`src/rtl/digital_tube_avalon_master.sv`:
```
// rtl/digital_tube_avalon_master.sv - Avalon-MM initiator that programs the six-digit display controller
// Optional readback verification of the value register: define DT_MASTER_READBACK_EN.
module digital_tube_avalon_master #(
    parameter int unsigned TIMEOUT_CYCLES = 255
) (
    input  logic        clk,
    input  logic        rst_n,
    input  logic        req_valid,
    output logic        req_ready,
    input  logic [19:0] req_num,
    input  logic        req_enable,
    output logic        busy,
    output logic        done,
    output logic        error,
    output logic        avm_address,
    output logic        avm_write,
    output logic        avm_read,
    output logic [31:0] avm_writedata,
    input  logic [31:0] avm_readdata,
    input  logic        avm_waitrequest
);
    localparam logic [19:0] MAX_NUM = 20'd999999;
    localparam logic [15:0] TMO     = 16'(TIMEOUT_CYCLES);

    typedef enum logic [2:0] {
        IDLE,
        WR_NUM,
        WR_EN,
`ifdef DT_MASTER_READBACK_EN
        RD_NUM,
`endif
        DONE,
        ERR
    } state_t;

    state_t      state_q;
    logic [19:0] num_q;
    logic        en_q;
    logic [15:0] wait_cnt_q;
    logic        req_ready_q;
    logic        busy_q;
    logic        done_q;
    logic        error_q;
    logic        addr_q;
    logic        write_q;
    logic [31:0] wdata_q;
    logic [19:0] num_sat_d;
    logic        timeout_d;
    logic        bus_active_d;

    assign num_sat_d = (req_num > MAX_NUM) ? MAX_NUM : req_num;
    assign timeout_d = (wait_cnt_q == TMO);

`ifdef DT_MASTER_READBACK_EN
    logic read_q;
    assign bus_active_d = write_q | read_q;
    assign avm_read     = read_q;
`else
    logic unused_readdata;
    assign bus_active_d    = write_q;
    assign avm_read        = 1'b0;
    assign unused_readdata = ^avm_readdata;
`endif

    // Strobes are only ever high in a bus state, so they double as the stall qualifier.
    always_ff @(posedge clk or negedge rst_n) begin
        if (!rst_n) begin
            state_q     <= IDLE;
            num_q       <= '0;
            en_q        <= 1'b0;
            wait_cnt_q  <= '0;
            req_ready_q <= 1'b1;
            busy_q      <= 1'b0;
            done_q      <= 1'b0;
            error_q     <= 1'b0;
            addr_q      <= 1'b0;
            write_q     <= 1'b0;
            wdata_q     <= '0;
`ifdef DT_MASTER_READBACK_EN
            read_q      <= 1'b0;
`endif
        end else if (bus_active_d && avm_waitrequest) begin
            if (timeout_d) begin
                state_q <= ERR;
                write_q <= 1'b0;
`ifdef DT_MASTER_READBACK_EN
                read_q  <= 1'b0;
`endif
                done_q  <= 1'b1;
                error_q <= 1'b1;
            end else begin
                wait_cnt_q <= wait_cnt_q + 16'd1;
            end
        end else begin
            wait_cnt_q <= '0;
            case (state_q)
                IDLE: begin
                    if (req_valid) begin
                        state_q     <= WR_NUM;
                        num_q       <= num_sat_d;
                        en_q        <= req_enable;
                        req_ready_q <= 1'b0;
                        busy_q      <= 1'b1;
                        addr_q      <= 1'b0;
                        write_q     <= 1'b1;
                        wdata_q     <= {12'd0, num_sat_d};
                    end
                end
                WR_NUM: begin
                    state_q <= WR_EN;
                    addr_q  <= 1'b1;
                    wdata_q <= {31'd0, en_q};
                end
                WR_EN: begin
                    write_q <= 1'b0;
                    addr_q  <= 1'b0;
                    wdata_q <= '0;
`ifdef DT_MASTER_READBACK_EN
                    state_q <= RD_NUM;
                    read_q  <= 1'b1;
`else
                    state_q <= DONE;
                    done_q  <= 1'b1;
                    error_q <= 1'b0;
`endif
                end
`ifdef DT_MASTER_READBACK_EN
                RD_NUM: begin
                    state_q <= DONE;
                    read_q  <= 1'b0;
                    done_q  <= 1'b1;
                    error_q <= (avm_readdata != {12'd0, num_q});
                end
`endif
                DONE, ERR: begin
                    state_q     <= IDLE;
                    done_q      <= 1'b0;
                    error_q     <= 1'b0;
                    busy_q      <= 1'b0;
                    req_ready_q <= 1'b1;
                end
                default: state_q <= IDLE;
            endcase
        end
    end

    assign req_ready     = req_ready_q;
    assign busy          = busy_q;
    assign done          = done_q;
    assign error         = error_q;
    assign avm_address   = addr_q;
    assign avm_write     = write_q;
    assign avm_writedata = wdata_q;
endmodule

```
`config.mk`:
```
export PLATFORM = ihp-sg13g2
export DESIGN_NAME = digital_tube_avalon_master
export DESIGN_NICKNAME = d
export VERILOG_FILES = /design/src/rtl/digital_tube_avalon_master.sv
export SDC_FILE = /design/constraint.sdc
export NUM_CORES = 1
export LEC_CHECK = 0
export BUFFER_PORTS_ARGS = -buffer_cell sg13g2_buf_2
export CAP_MARGIN = 20
export CORE_ASPECT_RATIO = 1.1
export CORE_MARGIN = 20
export CORE_UTILIZATION = 40
export DETAILED_ROUTE_END_ITERATION = 6
export PLACE_DENSITY_LB_ADDON = 0.15
export SLEW_MARGIN = 40
export SYNTH_ARGS = -nofsm -noshare
export SYNTH_HDL_FRONTEND = slang
export SYNTH_SLANG_ARGS = --single-unit
```
`constraint.sdc`:
```
create_clock -name clk -period 1.2 [get_ports clk]
set_input_delay 0.06 -clock clk [delete_from_list [all_inputs] [get_ports clk]]
set_output_delay 0.06 -clock clk [all_outputs]
set_load 0.01 [all_outputs]
```
==> flow_summary.yaml, run 1 <==
power:
  seq_power_share_pct: 61.4
  p_sw_share_pct: 24.17
  p_leak_nw: 321.6
  p_sw_w: 0.001111
  p_total_w: 0.004596
  clockPowerShare_pct: 13.2
  comb_power_share_pct: 25.4
  powerDensity_nw_per_um2: 909.1
  peakVddDrop_v: 0.006265
  p_int_w: 0.003485
route:
  via_count: 1945
  antenna_left: 0
  wl_metal2_um: 4345
  drc: 0
  wire_per_inst_um: 23.84
  wl_metal4_um: 51
  wl_um: 8059
  metal3_length_um: 3661
  dr.pass1.iters: 4
  first_iter_violations: 66
  viasPerCell: 5.754
placed_design:
  gp_congestion: 0.5542
  portBuffers: 50
  hpwl_um: 6303
  dp.cells: 320
global_routing:
  grt_pass1_vias: 2044
  grt_max_degree: 9
  antenna_found_initial: 0
  grt_usage_pct: 5.675
  overflow: 0
  grt_pass1_wl_um: 12820
timing:
  setup_tns_ns: 0
  period_minus_slack_ns: 1.100
  max_freq_ghz: 0.9093
  rsz0062_at_grt: "no"
  setup_viol: 0
  worstMarginPinSlew_ns: 0.2941
  fin_worst_skew_ns: 0.004906
  max_slew_margin_pct: 88.27
  timing.final.crit_share_pct: 91.64
  hold_violations: 0
  drv_fanout: 0
  finalMaxSlewViolations: 0
final_layout:
  finish.net_count: 395
  antenna_cells: 0
  area_growth_pct: 20.87
  fin_cells: 338
  drive_gt1_share_pct: 21.89
die:
  fp.coreArea_um2: 9896
  fp.dieH_um: 147.2
  rows: 27
  die_w_um: 137.5
  pin_count: 96
  initial_core_util_pct: 42.26
  dieArea_um2: 20240
  tapCellCount: 0
synthesis:
  synth_top_area_share_pct: 53.89
  ys.flop_type: "dfrbpq_1"
  synth_cell_types: 31
  ys_seq_elements: 46
  syn-mean-instance-area_um2: 16.73
  synth_top_area_cell: "dfrbpq_1"
  synth_area_um2: 4182
  syn-instance-count: 250
  yosysSeqAreaShare_pct: 53.89
  yosys-top-cells-area: "dfrbpq_1 (54%), o21ai_1 (5.0%), nand2_1 (4.3%), buf_1 (3.5%), a22oi_1 (3.1%)"
  yosys_warnings: 1
  netlist_top_cells_count: "dfrbpq_1 (46), nand2_1 (25), o21ai_1 (23)"
  post-synth-top-count-cell: "dfrbpq_1"
worst_setup_path:
  worst-path-max-fanout: 7
  path_class: "in -> reg"
  required_ns: 1.29
  arrival_ns: 1.19
  cp-start-kind: "primary input"
  cp-end-kind: "flip-flop"
clock_tree:
  clock-sinks: 46
  tritoncts: "built"
  cts_setup_buffers: 0
  cts.clk_slew.worst_paths_ns: 0.04
  clk_latency_ns: 0.23
  cts_made_buffers: 9
  htreeDepth: 3
  cts_buffer_depth: 2
  cts_root_buf: "buf_4"
status:
  outcome: "finished clean"
min_path:
  hp-class: "in -> reg"
flow_run:
  cap_violations: 0
==> final timing paths <==
kind | depth (start not counted) | end | slack, ns | startpoint
hold reg to reg | 2 | avm_writedata[6]$_DFFE_PN0P_ | 0.29 | avm_writedata[6]$_DFFE_PN0P_
max in group asynchronous | 3 | avm_writedata[11]$_DFFE_PN0P_ | 0.72 | rst_n
hold / removal | 3 | avm_writedata[10]$_DFFE_PN0P_ | 0.01 | req_num[10]
setup / recovery | 6 | avm_writedata[13]$_DFFE_PN0P_ | 0.10 | req_num[13]
setup reg to reg | 4 | state_q[2]$_DFFE_PN0P_ | 0.10 | wait_cnt_q[14]$_DFFE_PN0P_
min in group asynchronous | 1 | error$_DFFE_PN0P_ | 0.03 | rst_n
==> metrics by stage <==
stage,worst slack (ns),utilization (%),area [um^2],hold WS (ns)
floorplan,0.1490,-,4269,0.1570
global placement,0.1174,48.50,4799,0.2388
detailed placement,0.1175,48.50,4799,0.2393
CTS,0.1029,50.42,4990,0.0001897
global route,0.003478,51.08,5055,0.0007377
finish,0.1003,51.08,5055,0.01492
==> cell type report <==
cell class / count / area, um^2
Clock inverter: 2 / 10.89
Inverter: 13 / 70.76
Timing Repair Buffer: 90 / 834.6
Tie cell: 13 / 94.35
Sequential cell: 46 / 2253
Multi-Input combinational cell: 165 / 1660
Clock buffer: 9 / 130.6
Fill cell: 600 / 4841
==> critical path: stages <==
cell	delay, ns
dlygate4sd3_1	0.36
buf_2	0.08
nor4_1	0.19
nor2b_1	0.17
a21oi_1	0.20
o21ai_1	0.14
==> cells in the final DEF, fill, tap and decap left out, types with 2 or more instances in the layout <==
cell	count
or2_1	2
a21oi_2	5
and4_1	2
nand2_1	25
a22oi_1	12
buf_1	26
dfrbpq_1	46
and2_1	5
buf_4	9
nor3_1	8
nor2b_1	4
tielo	13
inv_1	15
nand4_1	4
a21oi_1	10
a221oi_1	3
dlygate4sd3_1	7
nand2b_1	7
o21ai_1	23
or4_1	2
buf_2	56
nor4_1	6
xnor2_1	6
nor4_2	2
nand3_1	10
a21o_1	6
mux2_1	3
nor2_1	15
==> logic make-up after synthesis <==
family                 synth area share [%]
AND/OR/NAND/NOR                       21.09
XOR/XNOR                              2.430
multiplexers                          1.302
AO/OA/AOI/OAI                         14.87
other                                0.1736
flip-flops                            53.89
buffers and inverters                 6.248
==> state kept, by name, indices dropped and copies added, names as in the netlist <==
name           flops
avm_writedata     20
wait_cnt_q        16
state_q            3
avm_address        1
avm_write          1
busy               1
done               1
en_q               1
error              1
req_ready          1
==> layer usage <==
layer,global-route usage (%),part of all wire (%)
Metal5,0,0
Metal4,0,0.63
Metal3,9.049,45
Metal2,14.34,54
==> power by group through the flow <==
stage	Clock, W	Combinational (W)	Sequential, W
floorplan	0	0.000588	0.00290
global placement	0	0.00116	0.00284
detailed placement	0	0.00117	0.00285
CTS	0.000635	0.00118	0.00282
global route	0.000688	0.00131	0.00286
finish	0.000608	0.00117	0.00282
==> timing repair <==
action,CTS,global route
gates resized for setup,0,0
hold endpoints to repair,3,4
hold buffers,3,4
Note: power is estimated with default switching activity, not from simulation.
==> inputs of run 2 (changes only) <==
Settings changed: CTS_BUF_LIST set to sg13g2_buf_16.
==> run 2 against run 1 <==
Net effect: first-iteration DRC count fell by 9.1%; flip-flop and latch count did not move; register-to-register slack barely moved; via count fell by 1.4%; worst hold slack improved by 0.060 ns; sequential share of layout area fell by 1.4 points; critical endpoint is now state_q[2]$_DFFE_PN0P_; critical path depth fell by 2; count of clock-buffer cells in the layout did not move; clock power rose to 2.5 times the previous value; worst setup slack improved by 0.0011 ns.
==> flow_summary.yaml, run 2 (same netlist as run 1, synthesis figures left out) <==
status:
  outcome: "finished clean"
clock_tree:
  cts_buffer_depth: 2
  clk_latency_ns: 0.16
  tritoncts: "built"
  cts-resized-gates: 0
  cts_made_buffers: 9
  hold_buffers: 0
  cts_root_buf: "buf_16"
  htreeDepth: 3
  cts.clk_slew.worst_paths_ns: 0.02
  cts_setup_buffers: 0
  clock-sinks: 46
worst_setup_path:
  r2r_start: "wait_cnt_q[8]$_DFFE_PN0P_"
  required_ns: 1.24
  ff2ff_setup_slack_ns: 0.10
  worst-path-max-fanout: 4
  slowest_stage: "or4_2"
  reg2reg_to: "state_q[2]$_DFFE_PN0P_"
  arrival_ns: 1.14
  cp-end-kind: "flip-flop"
  crit_chain: "or4_1 -> or2_1 -> or4_2 -> a21oi_2"
  path_class: "reg -> reg"
  cp-start-kind: "flip-flop"
  cpPeakStageDelay_ns: 0.31
  r2r_cells: 4
final_layout:
  fin_util_pct: 52.73
  stdcell_area_um2: 5218
  antenna_cells: 0
  mostFrequentLayoutCells: "buf_2 (56), dfrbpq_1 (46), buf_1 (26), nand2_1 (25), o21ai_1 (23)"
  area_growth_pct: 24.77
  final_common_cell: "buf_2"
  largest_reg_flops: 20
  finish.net_count: 388
  drive_gt1_share_pct: 22.36
  fin_cells: 331
timing:
  timing.final.crit_share_pct: 91.56
  fin_worst_skew_ns: 0.003810
  rsz0062_at_grt: "no"
  worstMarginPinSlew_ns: 0.2811
  max_freq_ghz: 0.9102
  finalMaxSlewViolations: 0
  setup_viol: 0
  drv_fanout: 0
  setup_tns_ns: 0
  hold_violations: 0
  period_minus_slack_ns: 1.099
  max_slew_margin_pct: 88.79
die:
  dieArea_um2: 20240
  fp.dieH_um: 147.2
  die_w_um: 137.5
  tapCellCount: 0
  fp.coreArea_um2: 9896
  initial_core_util_pct: 42.26
  rows: 27
  pin_count: 96
power:
  p_sw_share_pct: 22.29
  powerDensity_nw_per_um2: 1060
  clockPowerShare_pct: 28.0
  p_int_w: 0.004298
  seq_power_share_pct: 51.2
  p_total_w: 0.005531
  p_leak_nw: 320.7
  peakVddDrop_v: 0.01023
  p_sw_w: 0.001233
  comb_power_share_pct: 20.8
global_routing:
  antenna_found_initial: 0
  grt_usage_pct: 5.625
  grt_max_degree: 9
  grt_pass1_vias: 2044
  overflow: 0
  grt_pass1_wl_um: 12720
route:
  first_iter_violations: 60
  wire_per_inst_um: 23.99
  dr.pass1.iters: 4
  drc: 0
  antenna_left: 0
  wl_um: 7942
  via_count: 1917
  viasPerCell: 5.792
placed_design:
  gp_congestion: 0.5542
  placedInstanceArea_um2: 4799
  dp.cells: 320
  portBuffers: 50
  hpwl_um: 6303
min_path:
  hp-class: "in -> reg"
  worstHoldEndpoint: "avm_writedata[7]$_DFFE_PN0P_"
  holdCritStartpoint: "req_num[7]"
  min_path_cells: 3
flow_run:
  cap_violations: 0
## run 2: stage by stage
stage          worst slack [ns]  hold WS (ns)
2_1_floorplan            0.1490        0.1570
3_3_place_gp             0.1174        0.2388
3_5_place_dp             0.1175        0.2393
4_1_cts                  0.1048       0.06317
5_1_grt                 0.01223       0.07176
6_report                 0.1013       0.07456
## run 2: worst max path at each step
stage | startpoint | end | slack [ns] | depth (start not counted)
floorplan | wait_cnt_q[9]$_DFFE_PN0P_ | state_q[2]$_DFFE_PN0P_ | 0.15 | 4
global placement | wait_cnt_q[8]$_DFFE_PN0P_ | wait_cnt_q[0]$_DFFE_PN0P_ | 0.12 | 4
detailed placement | wait_cnt_q[14]$_DFFE_PN0P_ | state_q[2]$_DFFE_PN0P_ | 0.12 | 4
CTS | wait_cnt_q[8]$_DFFE_PN0P_ | wait_cnt_q[4]$_DFFE_PN0P_ | 0.10 | 4
global route | wait_cnt_q[7]$_DFFE_PN0P_ | wait_cnt_q[15]$_DFFE_PN0P_ | 0.01 | 5
finish | wait_cnt_q[8]$_DFFE_PN0P_ | state_q[2]$_DFFE_PN0P_ | 0.10 | 4
## run 2: per-layer routing
| layer | routed length, um | up-vias | share of wire [%] | track usage [%] |
|---|---|---|---|---|
| Metal3 | 3648 | 13 | 46 | 9.238 |
| Metal1 | - | 1052 | - | - |
| Metal4 | 70 | 0 | 0.88 | 0 |
| Metal5 | 0 | - | 0 | 0 |
| Metal2 | 4222 | 852 | 53 | 13.85 |
## run 2: area by class of cell
type	instances	area, um^2
timing repair buffer	83	720.3
tie	13	94.35
sequential	46	2253
multi-input combinational	165	1660
inverter	13	70.76
clock inverter	2	10.89
clock buffer	9	408.2
fill	577	4678
## run 2: critical path, delay by kind of cell (launching register included)
| family | cells | cell delay, ns |
|---|---|---|
| compound gates | 1 | 0.08 |
| simple gates | 3 | 0.69 |
| flops | 1 | 0.19 |
## run 2: power groups by stage
stage | Combinational (W) | Sequential (W) | Clock, W
3_3_place_gp | 0.00116 | 0.00284 | 0
4_1_cts | 0.00118 | 0.00284 | 0.00157
6_report | 0.00115 | 0.00283 | 0.00155
2_1_floorplan | 0.000588 | 0.00290 | 0
5_1_grt | 0.00129 | 0.00287 | 0.00163
3_5_place_dp | 0.00117 | 0.00285 | 0
